===== src/rtl/loader_pkg.sv =====
// Shared types and constants for the framed instruction-memory loader.
package loader_pkg;

   typedef enum logic [2:0] {
      ST_IDLE,
      ST_LEN,
      ST_HI,
      ST_LO,
      ST_WR,
      ST_CHK,
      ST_DONE,
      ST_ERR
   } ld_state_e;

   localparam logic [7:0] LD_SYNC_DEFAULT   = 8'hA5;
   localparam int         LD_LEN_ZERO_WORDS = 256;
   // SYNC + LEN + CHK bytes around the payload
   localparam int         LD_FRAME_OVERHEAD = 3;

endpackage


===== src/rtl/loader_checksum.sv =====
// 8-bit wrapping payload sum; o_Pass says whether i_Byte would close the sum to zero.
module loader_checksum (
   input  logic       i_CLK,
   input  logic       i_RST,
   input  logic       i_Clear,
   input  logic       i_Add,
   input  logic [7:0] i_Byte,
   output logic [7:0] o_Acc,
   output logic       o_Pass
);

   logic [7:0] r_Acc;

   always_ff @(posedge i_CLK or negedge i_RST) begin
      if (!i_RST)       r_Acc <= 8'd0;
      else if (i_Clear) r_Acc <= 8'd0;
      else if (i_Add)   r_Acc <= r_Acc + i_Byte;
   end

   assign o_Acc  = r_Acc;
   assign o_Pass = (8'(r_Acc + i_Byte) == 8'd0);

endmodule


===== src/rtl/program_loader.sv =====
// Framed byte-stream loader into instruction memory; holds the CPU while a frame is in flight.
// Define LOADER_CHECKSUM_EN to require and verify a trailing checksum byte.
module program_loader
   import loader_pkg::*;
#(
   parameter logic [7:0] SYNC_BYTE = LD_SYNC_DEFAULT,
   parameter int         ADDR_W    = 8
) (
   input  logic              i_CLK,
   input  logic              i_RST,
   input  logic [7:0]        i_Byte,
   input  logic              i_ByteValid,
   output logic              o_ByteReady,
   output logic              o_WE,
   output logic [ADDR_W-1:0] o_Addr,
   output logic [15:0]       o_WData,
   output logic              o_CPUHold,
   output logic              o_Done,
   output logic              o_Error,
   output logic [ADDR_W:0]   o_WordCount
);

   localparam int CNT_W = ADDR_W + 1;

   ld_state_e         r_State, w_Next;
   logic [ADDR_W-1:0] r_Addr;
   logic [15:0]       r_WData;
   logic [CNT_W-1:0]  r_Len, r_Count;
   logic              r_Hold, r_Done;
   logic              w_Accept, w_Waiting, w_Sync, w_LastWord;
   logic [CNT_W-1:0]  w_CntNext;

   assign w_Accept   = i_ByteValid && o_ByteReady;
   assign w_Waiting  = (r_State == ST_IDLE) || (r_State == ST_DONE) || (r_State == ST_ERR);
   assign w_Sync     = w_Accept && w_Waiting && (i_Byte == SYNC_BYTE);
   assign w_CntNext  = r_Count + CNT_W'(1);
   assign w_LastWord = (w_CntNext >= r_Len);

`ifdef LOADER_CHECKSUM_EN
   logic w_ChkPass;
   logic r_Error;

   loader_checksum u_chk (
      .i_CLK   (i_CLK),
      .i_RST   (i_RST),
      .i_Clear (w_Sync),
      .i_Add   (w_Accept && ((r_State == ST_HI) || (r_State == ST_LO))),
      .i_Byte  (i_Byte),
      .o_Acc   (),
      .o_Pass  (w_ChkPass)
   );

   assign o_Error = r_Error;
`else
   assign o_Error = 1'b0;
`endif

   always_ff @(posedge i_CLK or negedge i_RST) begin
      if (!i_RST) r_State <= ST_IDLE;
      else        r_State <= w_Next;
   end

   always_comb begin
      w_Next = r_State;
      unique case (r_State)
         ST_IDLE, ST_DONE, ST_ERR: if (w_Sync)   w_Next = ST_LEN;
         ST_LEN:                   if (w_Accept) w_Next = ST_HI;
         ST_HI:                    if (w_Accept) w_Next = ST_LO;
         ST_LO:                    if (w_Accept) w_Next = ST_WR;
`ifdef LOADER_CHECKSUM_EN
         ST_WR:                    w_Next = w_LastWord ? ST_CHK : ST_HI;
         ST_CHK:                   if (w_Accept) w_Next = w_ChkPass ? ST_DONE : ST_ERR;
`else
         ST_WR:                    w_Next = w_LastWord ? ST_DONE : ST_HI;
         ST_CHK:                   w_Next = ST_IDLE;
`endif
         default:                  w_Next = ST_IDLE;
      endcase
   end

   // WR is the single stall cycle: the write strobe and the only ready-low cycle coincide
   always_comb begin
      o_ByteReady = (r_State != ST_WR);
      o_WE        = (r_State == ST_WR);
   end

   always_ff @(posedge i_CLK or negedge i_RST) begin
      if (!i_RST) begin
         r_Addr  <= '0;
         r_WData <= '0;
         r_Len   <= '0;
         r_Count <= '0;
         r_Hold  <= 1'b0;
         r_Done  <= 1'b0;
`ifdef LOADER_CHECKSUM_EN
         r_Error <= 1'b0;
`endif
      end else begin
         unique case (r_State)
            ST_IDLE, ST_DONE, ST_ERR: if (w_Sync) begin
               r_Done  <= 1'b0;
               r_Count <= '0;
               r_Hold  <= 1'b1;
`ifdef LOADER_CHECKSUM_EN
               r_Error <= 1'b0;
`endif
            end
            ST_LEN: if (w_Accept) begin
               r_Len  <= (i_Byte == 8'd0) ? CNT_W'(LD_LEN_ZERO_WORDS) : CNT_W'(i_Byte);
               r_Addr <= '0;
            end
            ST_HI: if (w_Accept) r_WData[15:8] <= i_Byte;
            ST_LO: if (w_Accept) r_WData[7:0]  <= i_Byte;
            ST_WR: begin
               r_Addr  <= r_Addr + ADDR_W'(1);
               r_Count <= w_CntNext;
`ifndef LOADER_CHECKSUM_EN
               if (w_LastWord) begin
                  r_Done <= 1'b1;
                  r_Hold <= 1'b0;
               end
`endif
            end
`ifdef LOADER_CHECKSUM_EN
            // a failed frame keeps the CPU held until a good one lands
            ST_CHK: if (w_Accept) begin
               if (w_ChkPass) begin
                  r_Done <= 1'b1;
                  r_Hold <= 1'b0;
               end else begin
                  r_Error <= 1'b1;
               end
            end
`endif
            default: ;
         endcase
      end
   end

   assign o_Addr      = r_Addr;
   assign o_WData     = r_WData;
   assign o_CPUHold   = r_Hold;
   assign o_Done      = r_Done;
   assign o_WordCount = r_Count;

endmodule


===== config.mk =====
export PLATFORM = ihp-sg13g2
export DESIGN_NAME = program_loader
export DESIGN_NICKNAME = d
export VERILOG_FILES = /design/src/rtl/loader_pkg.sv /design/src/rtl/loader_checksum.sv /design/src/rtl/program_loader.sv
export SDC_FILE = /design/constraint.sdc
export NUM_CORES = 1
export LEC_CHECK = 0
export BUFFER_PORTS_ARGS = -buffer_cell sg13g2_buf_2
export CAP_MARGIN = 30
export CORE_MARGIN = 20
export CORE_UTILIZATION = 60
export DETAILED_ROUTE_END_ITERATION = 12
export PLACE_DENSITY = 0.89
export SYNTH_ARGS = -nofsm -noshare
export SYNTH_HDL_FRONTEND = slang
export SYNTH_SLANG_ARGS = --single-unit
export TNS_END_PERCENT = 100

===== constraint.sdc =====
create_clock -name i_CLK -period 2.26 [get_ports i_CLK]
set_clock_uncertainty 0.15 [all_clocks]
set_input_delay 0.452 -clock i_CLK [delete_from_list [all_inputs] [get_ports i_CLK]]
set_output_delay 0.452 -clock i_CLK [all_outputs]
set_load 0.005 [all_outputs]

==> results of run 1 <==
## worst max path at each step
stage,from,to,slack [ns],cells past startpoint
after floorplan,i_Byte[6],o_WordCount[8],0.72,7
after global placement,i_Byte[6],o_WordCount[8],0.46,8
after detailed placement,i_Byte[6],o_WordCount[8],0.43,8
after CTS,r_State[1],o_ByteReady,0.57,4
after global routing,o_WordCount[1],r_State[2],0.46,7
final,r_State[0],o_WE,0.57,4
## layout by cell type (no fill, tap or decap), types with 2 or more instances in the layout
cell type,netlist,layout
buf_2,1,47
dfrbpq_1,47,47
nand2_1,20,20
a21oi_1,15,15
nor2b_1,3,3
buf_4,2,9
and4_1,3,3
or3_1,2,2
xor2_1,3,3
and2_1,3,3
mux2_1,25,25
nand3b_1,2,2
buf_1,7,18
nor2_1,13,13
inv_1,10,11
or2_1,4,4
nand3_1,11,11
nor3_1,3,3
or4_1,3,3
o21ai_1,39,39
nand2b_1,8,8
a21o_1,6,6
a221oi_1,4,4
a22oi_1,4,4
## routing by layer
layer,routed length [microns],vias up,track usage (%)
Metal1,-,1046,-
Metal4,216,0,0.120
Metal2,4000,907,17.2
Metal3,3510,43,11.2
Metal5,0,-,0
## flip-flops by register name (all words and copies together), names as in the netlist
| register | flops |
|---|---|
| o_Addr | 8 |
| o_WData | 16 |
| o_WordCount | 9 |
| o_Done | 1 |
| r_State | 3 |
| r_Len | 9 |
| o_CPUHold | 1 |
## cell type report
cell class | instances | area [sq um]
clock buffer | 9 | 131
clock inverter | 1 | 5.44
fill | 329 | 2100
inverter | 10 | 54.4
multi-input combinational | 179 | 1950
sequential | 47 | 2300
tie | 1 | 7.26
timing repair buffer | 65 | 557
## through the flow
| stage | util, % | hold slack, ns | power, W |
|---|---|---|---|
| after floorplan | - | 0.120 | 0.00243 |
| after global placement | 68.5 | 0.133 | 0.00276 |
| after detailed placement | 68.5 | 0.136 | 0.00280 |
| after CTS | 70.4 | 0.150 | 0.00312 |
| after global routing | 70.4 | 0.167 | 0.00327 |
| final | 70.4 | 0.146 | 0.00310 |
## where the power goes
| group | total [W] | switching [W] | internal (W) |
|---|---|---|---|
| registers | 0.00186 | 0.000232 | 0.00163 |
| clock network | 0.000317 | 0.000170 | 0.000148 |
| logic | 0.000919 | 0.000425 | 0.000494 |
| total | 0.00310 | 0.000827 | 0.00227 |
## critical path: stages, from the launching register on
cell,delay (ns)
dfrbpq_1,0.24
nor2_1,0.19
nand2_2,0.13
inv_1,0.17
buf_2,0.13
## logic make-up (layout without fill, tap and decap cells)
kind of cell | count (synthesis) | count (layout) | synth area share (%)
DFF | 47 | 47 | 51.8
other | 1 | 1 | 0.163
muxes | 25 | 25 | 10.2
buffers and inverters | 22 | 85 | 4.29
AOI/OAI and AO/OA | 69 | 69 | 15.3
xor gates and xnor gates | 4 | 4 | 1.31
and+or+nand+nor | 81 | 81 | 16.9
==> metrics.md, run 1 <==
| Metric | Value |
|---|---|
| Total power divided by cell area | 620 nW/um^2 |
| Syn_area_per_cell | 17.9 sq um |
| Post-DRT Antenna Nets | 0 |
| Worst-margin pin slew | 0.393 ns |
| Post-synthesis cell area | 4450 sq um |
| Clk sinks | 47 |
| VDD IR max | 0.00910 V |
| Flop2flop setup slack | between 0.5 and 0.6 ns |
| Die H | 126 microns |
| Core ar. | roughly 7100 sq um |
| Crit-path max FO | 8 |
| R2R Path End | r_State[2] |
| WS Path Type | flop to output pin |
| Total CTS buffers | 9 |
| Via density | 6.40 |
| Worst-Skew Late Latency | around 0.23 ns |
| Req. time, crit path | ~1.7 ns |
| Worst R2R Path Depth | 7 |
| Pin count of the biggest net entering global routing | 9 |
| Post-synth top cells | 47 x dfrbpq_1, 39 x o21ai_1, 25 x mux2_1, 20 x nand2_1, 15 x a21oi_1 |
| Min Tclk post-route | 1.69 ns |
| Pleak | 162 nW |
| Placer congestion estimate | 0.533 |
| Max-fanout violation count | 0 |
| DRC | 0 |
| Final setup violation count | 0 |
| Worst Hold Path Cells | 2 |
| First-pass GRT wire length | 12400 microns |
| Diodes inserted | 0 |
| Sum Neg Setup Slack | 0 ns |
| Post-CTS Resized | 0 |
| CTS root buffer | buf_4 |
| TritonCTS clock tree | built |
| Top-count cell post-synth | dfrbpq_1 |
| Top FF cell, synth | dfrbpq_1 |
| Worst reg2reg path startpoint | o_WordCount[1] |
| IO Pins | 49 |
| Final Hold Viols | 0 |
| Final wirelength | 7730 microns |
| Routed len/inst | 24.8 microns |
| Clk buf depth | 2 |
| Max-cap violations | 0 |
| CTS hold repair buffers | 0 |
| Number of global-route vias before repair | 2021 |
| Starting Density | 62.6% |
| Via count | 1996 |
| # port buffers | 47 |
| Nets | between 300 and 400 |
| Final period util | 74.6% |
| Taps Inserted | 0 |
| Seq cells post-synth | 47 |
| Sequential element share of the synthesized area | 51.8% |
| Area leader, netlist | dfrbpq_1 |
| Share of the synthesized area in the top cell type | 51.8% |
| Die span in x | 126 microns |
| Status | completed |
| Final slew viol count | 0 |
| CP Launch Type | flop |
| All-Layer GR Usage | under 10% |
| Drt pass-1 iters | 4 |
| Worst Path Arrival | 1.08 ns |
| Die area | between 15000 and 20000 sq um |
| Syn-to-layout area delta | 12.5% |
| Row cnt | 22 |
| Synth unique cells | 34 |
| Worst Min Path Start | o_Done |
| Hpwl dp | around 6000 microns |
| Slew headroom | 84.3% |
| Setup crit end kind | output pin |
| Setup bufs post-CTS | 0 |
| Design Area, Final | 5000 sq um |
| Cells after Synth | around 250 |
| Placed cell areas | 4870 sq um |
| Final worst slack | 0.573 ns |
| Unrepaired setup endpoints after global routing | no |
| Fmax | 0.593 GHz |
| Number of synthesis warnings | 1 |
| Filler-free cell count of the finished design | 312 |
| Dpl cells | 302 |
| Synth top area cells | dfrbpq_1 52%, mux2_1 10%, o21ai_1 8.0%, nand2_1 3.3%, a21oi_1 3.1% |
| CTS clk-pin slew, worst paths | approximately 0.05 ns |
| Pre-CTS WS | 0.426 ns |
| Worst Hold End | o_Done |
| H-tree depth | 3 |
| Gr ovfl total | 0 |
| Synthesized net count | 260 |
| DR iter-0 viols | 102 |
| Initial antenna violation count | 0 |
| Worst hold path class | flop to flop |
| Layout cell share with drive strength beyond 1 | between 10% and 20% |
No activity file was read; power rests on OpenSTA's default activity.
==> run 2: changes to the inputs <==
ABC_AREA = 1   (was unset)
CORE_UTILIZATION = 55   (was 60)
PLACE_DENSITY = 0.83   (was 0.89)
clock period = 1.7 ns   (was 2.26 ns; I/O delays follow)
==> run 2 against run 1 <==
Compared with the run above:
- cell count rose by 9.6%
- clock power rose by 34%
- worst setup slack got worse by 0.42 ns
- global-route usage rose by 0.17 points
- die area rose by 1.9%
- combinational power rose by 36%
- synthesized cell count rose by 11%
- non-clock buffer count fell by 2
- area after synthesis fell by 5.8%
- critical endpoint is now r_State[2]
- largest power group unchanged
- highest routed layer is now Metal5
==> metrics.md, run 2 <==
| Metric | Value |
|---|---|
| Status | completed |
| Syn_area_per_cell | 15.1 sq um (-15%) |
| Final wirelength | 8050 microns (+4.2%) |
| Drt pass-1 iters | 4 (unchanged) |
| Worst R2R Path Depth | 12 (+5) |
| Die area | 16200 sq um (+1.9%) |
| Final Hold Viols | 0 (unchanged) |
| H-tree depth | 3 (unchanged) |
| R2R Path End | r_State[2] |
| CTS hold repair buffers | 0 (unchanged) |
| Post-synthesis cell area | 4190 sq um (-5.8%) |
| All-Layer GR Usage | 7.11% (+0.17 points) |
| Synthesized net count | 288 (+11%) |
| Layout cell share with drive strength beyond 1 | 24.3% (+4.7 points) |
| Die span in x | 127 microns (+0.92%) |
| Register share of total power | 58.8% (-1.3 points) |
| Switching power | 0.00119 W (+44%) |
| Worst Min Path Start | i_Byte[4] |
| Worst Hold End | r_Len[4] |
| Number of global-route vias before repair | 1984 (-1.8%) |
| Taps Inserted | 0 (unchanged) |
| Via density | 5.77 (-9.7%) |
| Max-cap violations | 0 (unchanged) |
| Flop2flop setup slack | 0.16 ns (-0.43 ns) |
| IO Pins | 49 (unchanged) |
| # port buffers | 47 (unchanged) |
| Synth top area cells | dfrbpq_1 55%, nand2_1 9.7%, o21ai_1 8.5%, inv_1 4.7%, nor2_1 3.8% |
| Post-DRT Antenna Nets | 0 (unchanged) |
| DRC | 0 (unchanged) |
| Setup bufs post-CTS | 0 (unchanged) |
| Min Tclk post-route | 1.54 ns |
| VDD IR max | 0.00744 V (-18%) |
| Pin count of the biggest net entering global routing | 9 (unchanged) |
| Worst Hold Path Cells | 3 (+1) |
| Core ar. | 7220 sq um (+1.7%) |
| Util after Layout | 66.6% (-3.8 points) |
| Clock power share | 10.5% (+0.3 points) |
| Worst reg2reg path startpoint | o_WordCount[0] |
| Fmax | 0.648 GHz |
| Top-count cell post-synth | nand2_1 |
| Post-CTS Resized | 0 (unchanged) |
| Crit-path max FO | 7 (-1) |
| Dpl cells | 332 (+9.9%) |
| WS Path Type | flop to flop |
| Row cnt | 22 (unchanged) |
| Slew headroom | 89.3% (+5.0 points) |
| Nets | 354 (+9.3%) |
| Routed len/inst | 23.5 microns (-4.9%) |
| First-pass GRT wire length | 12500 microns (+0.64%) |
| Max reg flops | 16 (unchanged) |
| Starting Density | 57.9% (-4.6 points) |
| Max-fanout violation count | 0 (unchanged) |
| Initial antenna violation count | 0 (unchanged) |
| Most common cell after layout, fill and taps aside | nand2_1 |
| CTS root buffer | buf_4 |
| CTS clk-pin slew, worst paths | 0.05 ns (about the same) |
| Clk buf depth | 2 (unchanged) |
| Combinational share of power | 30.7% (+1.1 points) |
| Worst hold margin | 0.142 ns (-0.00394 ns) |
| Seq cells post-synth | 47 (unchanged) |
| Sum Neg Setup Slack | 0 ns (unchanged) |
| Worst Path Arrival | 1.51 ns (+0.43 ns) |
| Final Total Pwr | 0.00406 W (+31%) |
| DR iter-0 viols | 142 (+39%) |
| Top FF cell, synth | dfrbpq_1 |
| Number of synthesis warnings | 1 (unchanged) |
| Area leader, netlist | dfrbpq_1 |
| Setup crit end kind | flop |
| Placer congestion estimate | 0.486 (-8.8%) |
| CP Launch Type | flop |
| Hpwl dp | 6420 microns (+5.5%) |
| Post-synth top cells | 56 x nand2_1, 47 x dfrbpq_1, 39 x o21ai_1, 36 x inv_1, 22 x nor2_1 |
| Final setup violation count | 0 (unchanged) |
| Total CTS buffers | 9 (unchanged) |
| Final period util | between 90% and 100% |
| Synth unique cells | 25 (-26%) |
| Clk sinks | 47 (unchanged) |
| Filler-free cell count of the finished design | 342 (+9.6%) |
| Leading cell types in the layout, fill and taps excluded | 56 x nand2_1, 49 x buf_2, 47 x dfrbpq_1, 39 x o21ai_1, 37 x inv_1 |
| Worst-Skew Late Latency | 0.24 ns (about the same) |
| Internal power | 0.00287 W (+26%) |
| Net Sw Frac | 29.4% (+2.7 points) |
| TritonCTS clock tree | built |
| Sequential element share of the synthesized area | 55.0% (+3.2 points) |
| Unrepaired setup endpoints after global routing | no |
| Gr ovfl total | 0 (unchanged) |
| Final slew viol count | 0 (unchanged) |
| Total power divided by cell area | 844 nW/um^2 (+36%) |
| Via count | 1975 (-1.1%) |
| Worst-margin pin slew | 0.268 ns (-0.125 ns) |
| Worst hold path class | input port to flop |
| Share of the synthesized area in the top cell type | 55.0% (+3.2 points) |
| Req. time, crit path | 1.66 ns (about the same) |
| Diodes inserted | 0 (unchanged) |
| Die H | 127 microns (+0.92%) |
| Cells after Synth | 277 (+11%) |
| Syn-to-layout area delta | 14.9% |
| Pleak | 175 nW (+7.7%) |
==> run 2: cell families after synthesis <==
kind of cell / share of synthesized area, %
AO/OA/AOI/OAI: 13.8
XOR/XNOR: 0.694
buffers and inverters: 6.59
flip-flops: 55.0
other: 0.173
AND/OR/NAND/NOR: 23.8
==> run 2: how the worst max path moves through the flow <==
stage | start | cells past startpoint | slack [ns] | to
3_3_place_gp | i_Byte[1] | 9 | 0.13 | r_State[2]
3_5_place_dp | i_Byte[1] | 10 | 0.08 | o_WordCount[2]
4_1_cts | o_WordCount[0] | 12 | 0.15 | r_State[2]
2_1_floorplan | i_Byte[1] | 8 | 0.33 | r_State[2]
6_report | o_WordCount[0] | 12 | 0.16 | r_State[2]
5_1_grt | o_WordCount[0] | 11 | 0.02 | o_Done
==> run 2: final cells by class <==
type                    count  area (sq um)
fillers                   376          2410
repair buffers             63           546
tie cells                   1          7.26
clock inverters             1          5.44
clock buffers               9           131
flip-flops and latches     47          2300
multi-input cells         182          1600
inverters                  39           218
==> run 2: worst max-delay path, stage by stage (launching register included) <==
cell,delay (ns)
dfrbpq_1,0.26
nand3_1,0.19
nor2_2,0.10
nand3_1,0.16
nand2_1,0.10
nand2_2,0.08
nor2_2,0.07
nor2_1,0.04
nand2_1,0.04
nand2_1,0.06
nand2_2,0.04
nand2_2,0.07
a21oi_2,0.07
==> run 2: per-layer routing <==
layer	track usage (%)	vias to the layer above	wire [microns]
Metal1	-	1052	-
Metal2	18.9	895	4500
Metal3	10.5	26	3430
Metal4	0.148	2	115
Metal5	0	-	7
==> run 2: power groups by stage <==
stage | Clock (W) | Sequential, W | Combinational, W
after detailed placement | 0 | 0.00241 | 0.00125
after global routing | 0.000471 | 0.00243 | 0.00141
final | 0.000425 | 0.00239 | 0.00125
after global placement | 0 | 0.00240 | 0.00119
after floorplan | 0 | 0.00236 | 0.000748
after CTS | 0.000434 | 0.00239 | 0.00126
==> run 2: per-stage QoR <==
| step | area, sq um | worst slack, ns |
|---|---|---|
| CTS | 4810 | 0.154 |
| detailed placement | 4670 | 0.0793 |
| floorplan | 4190 | 0.334 |
| global placement | 4670 | 0.133 |
| finish | 4810 | 0.156 |
| global route | 4810 | 0.0187 |
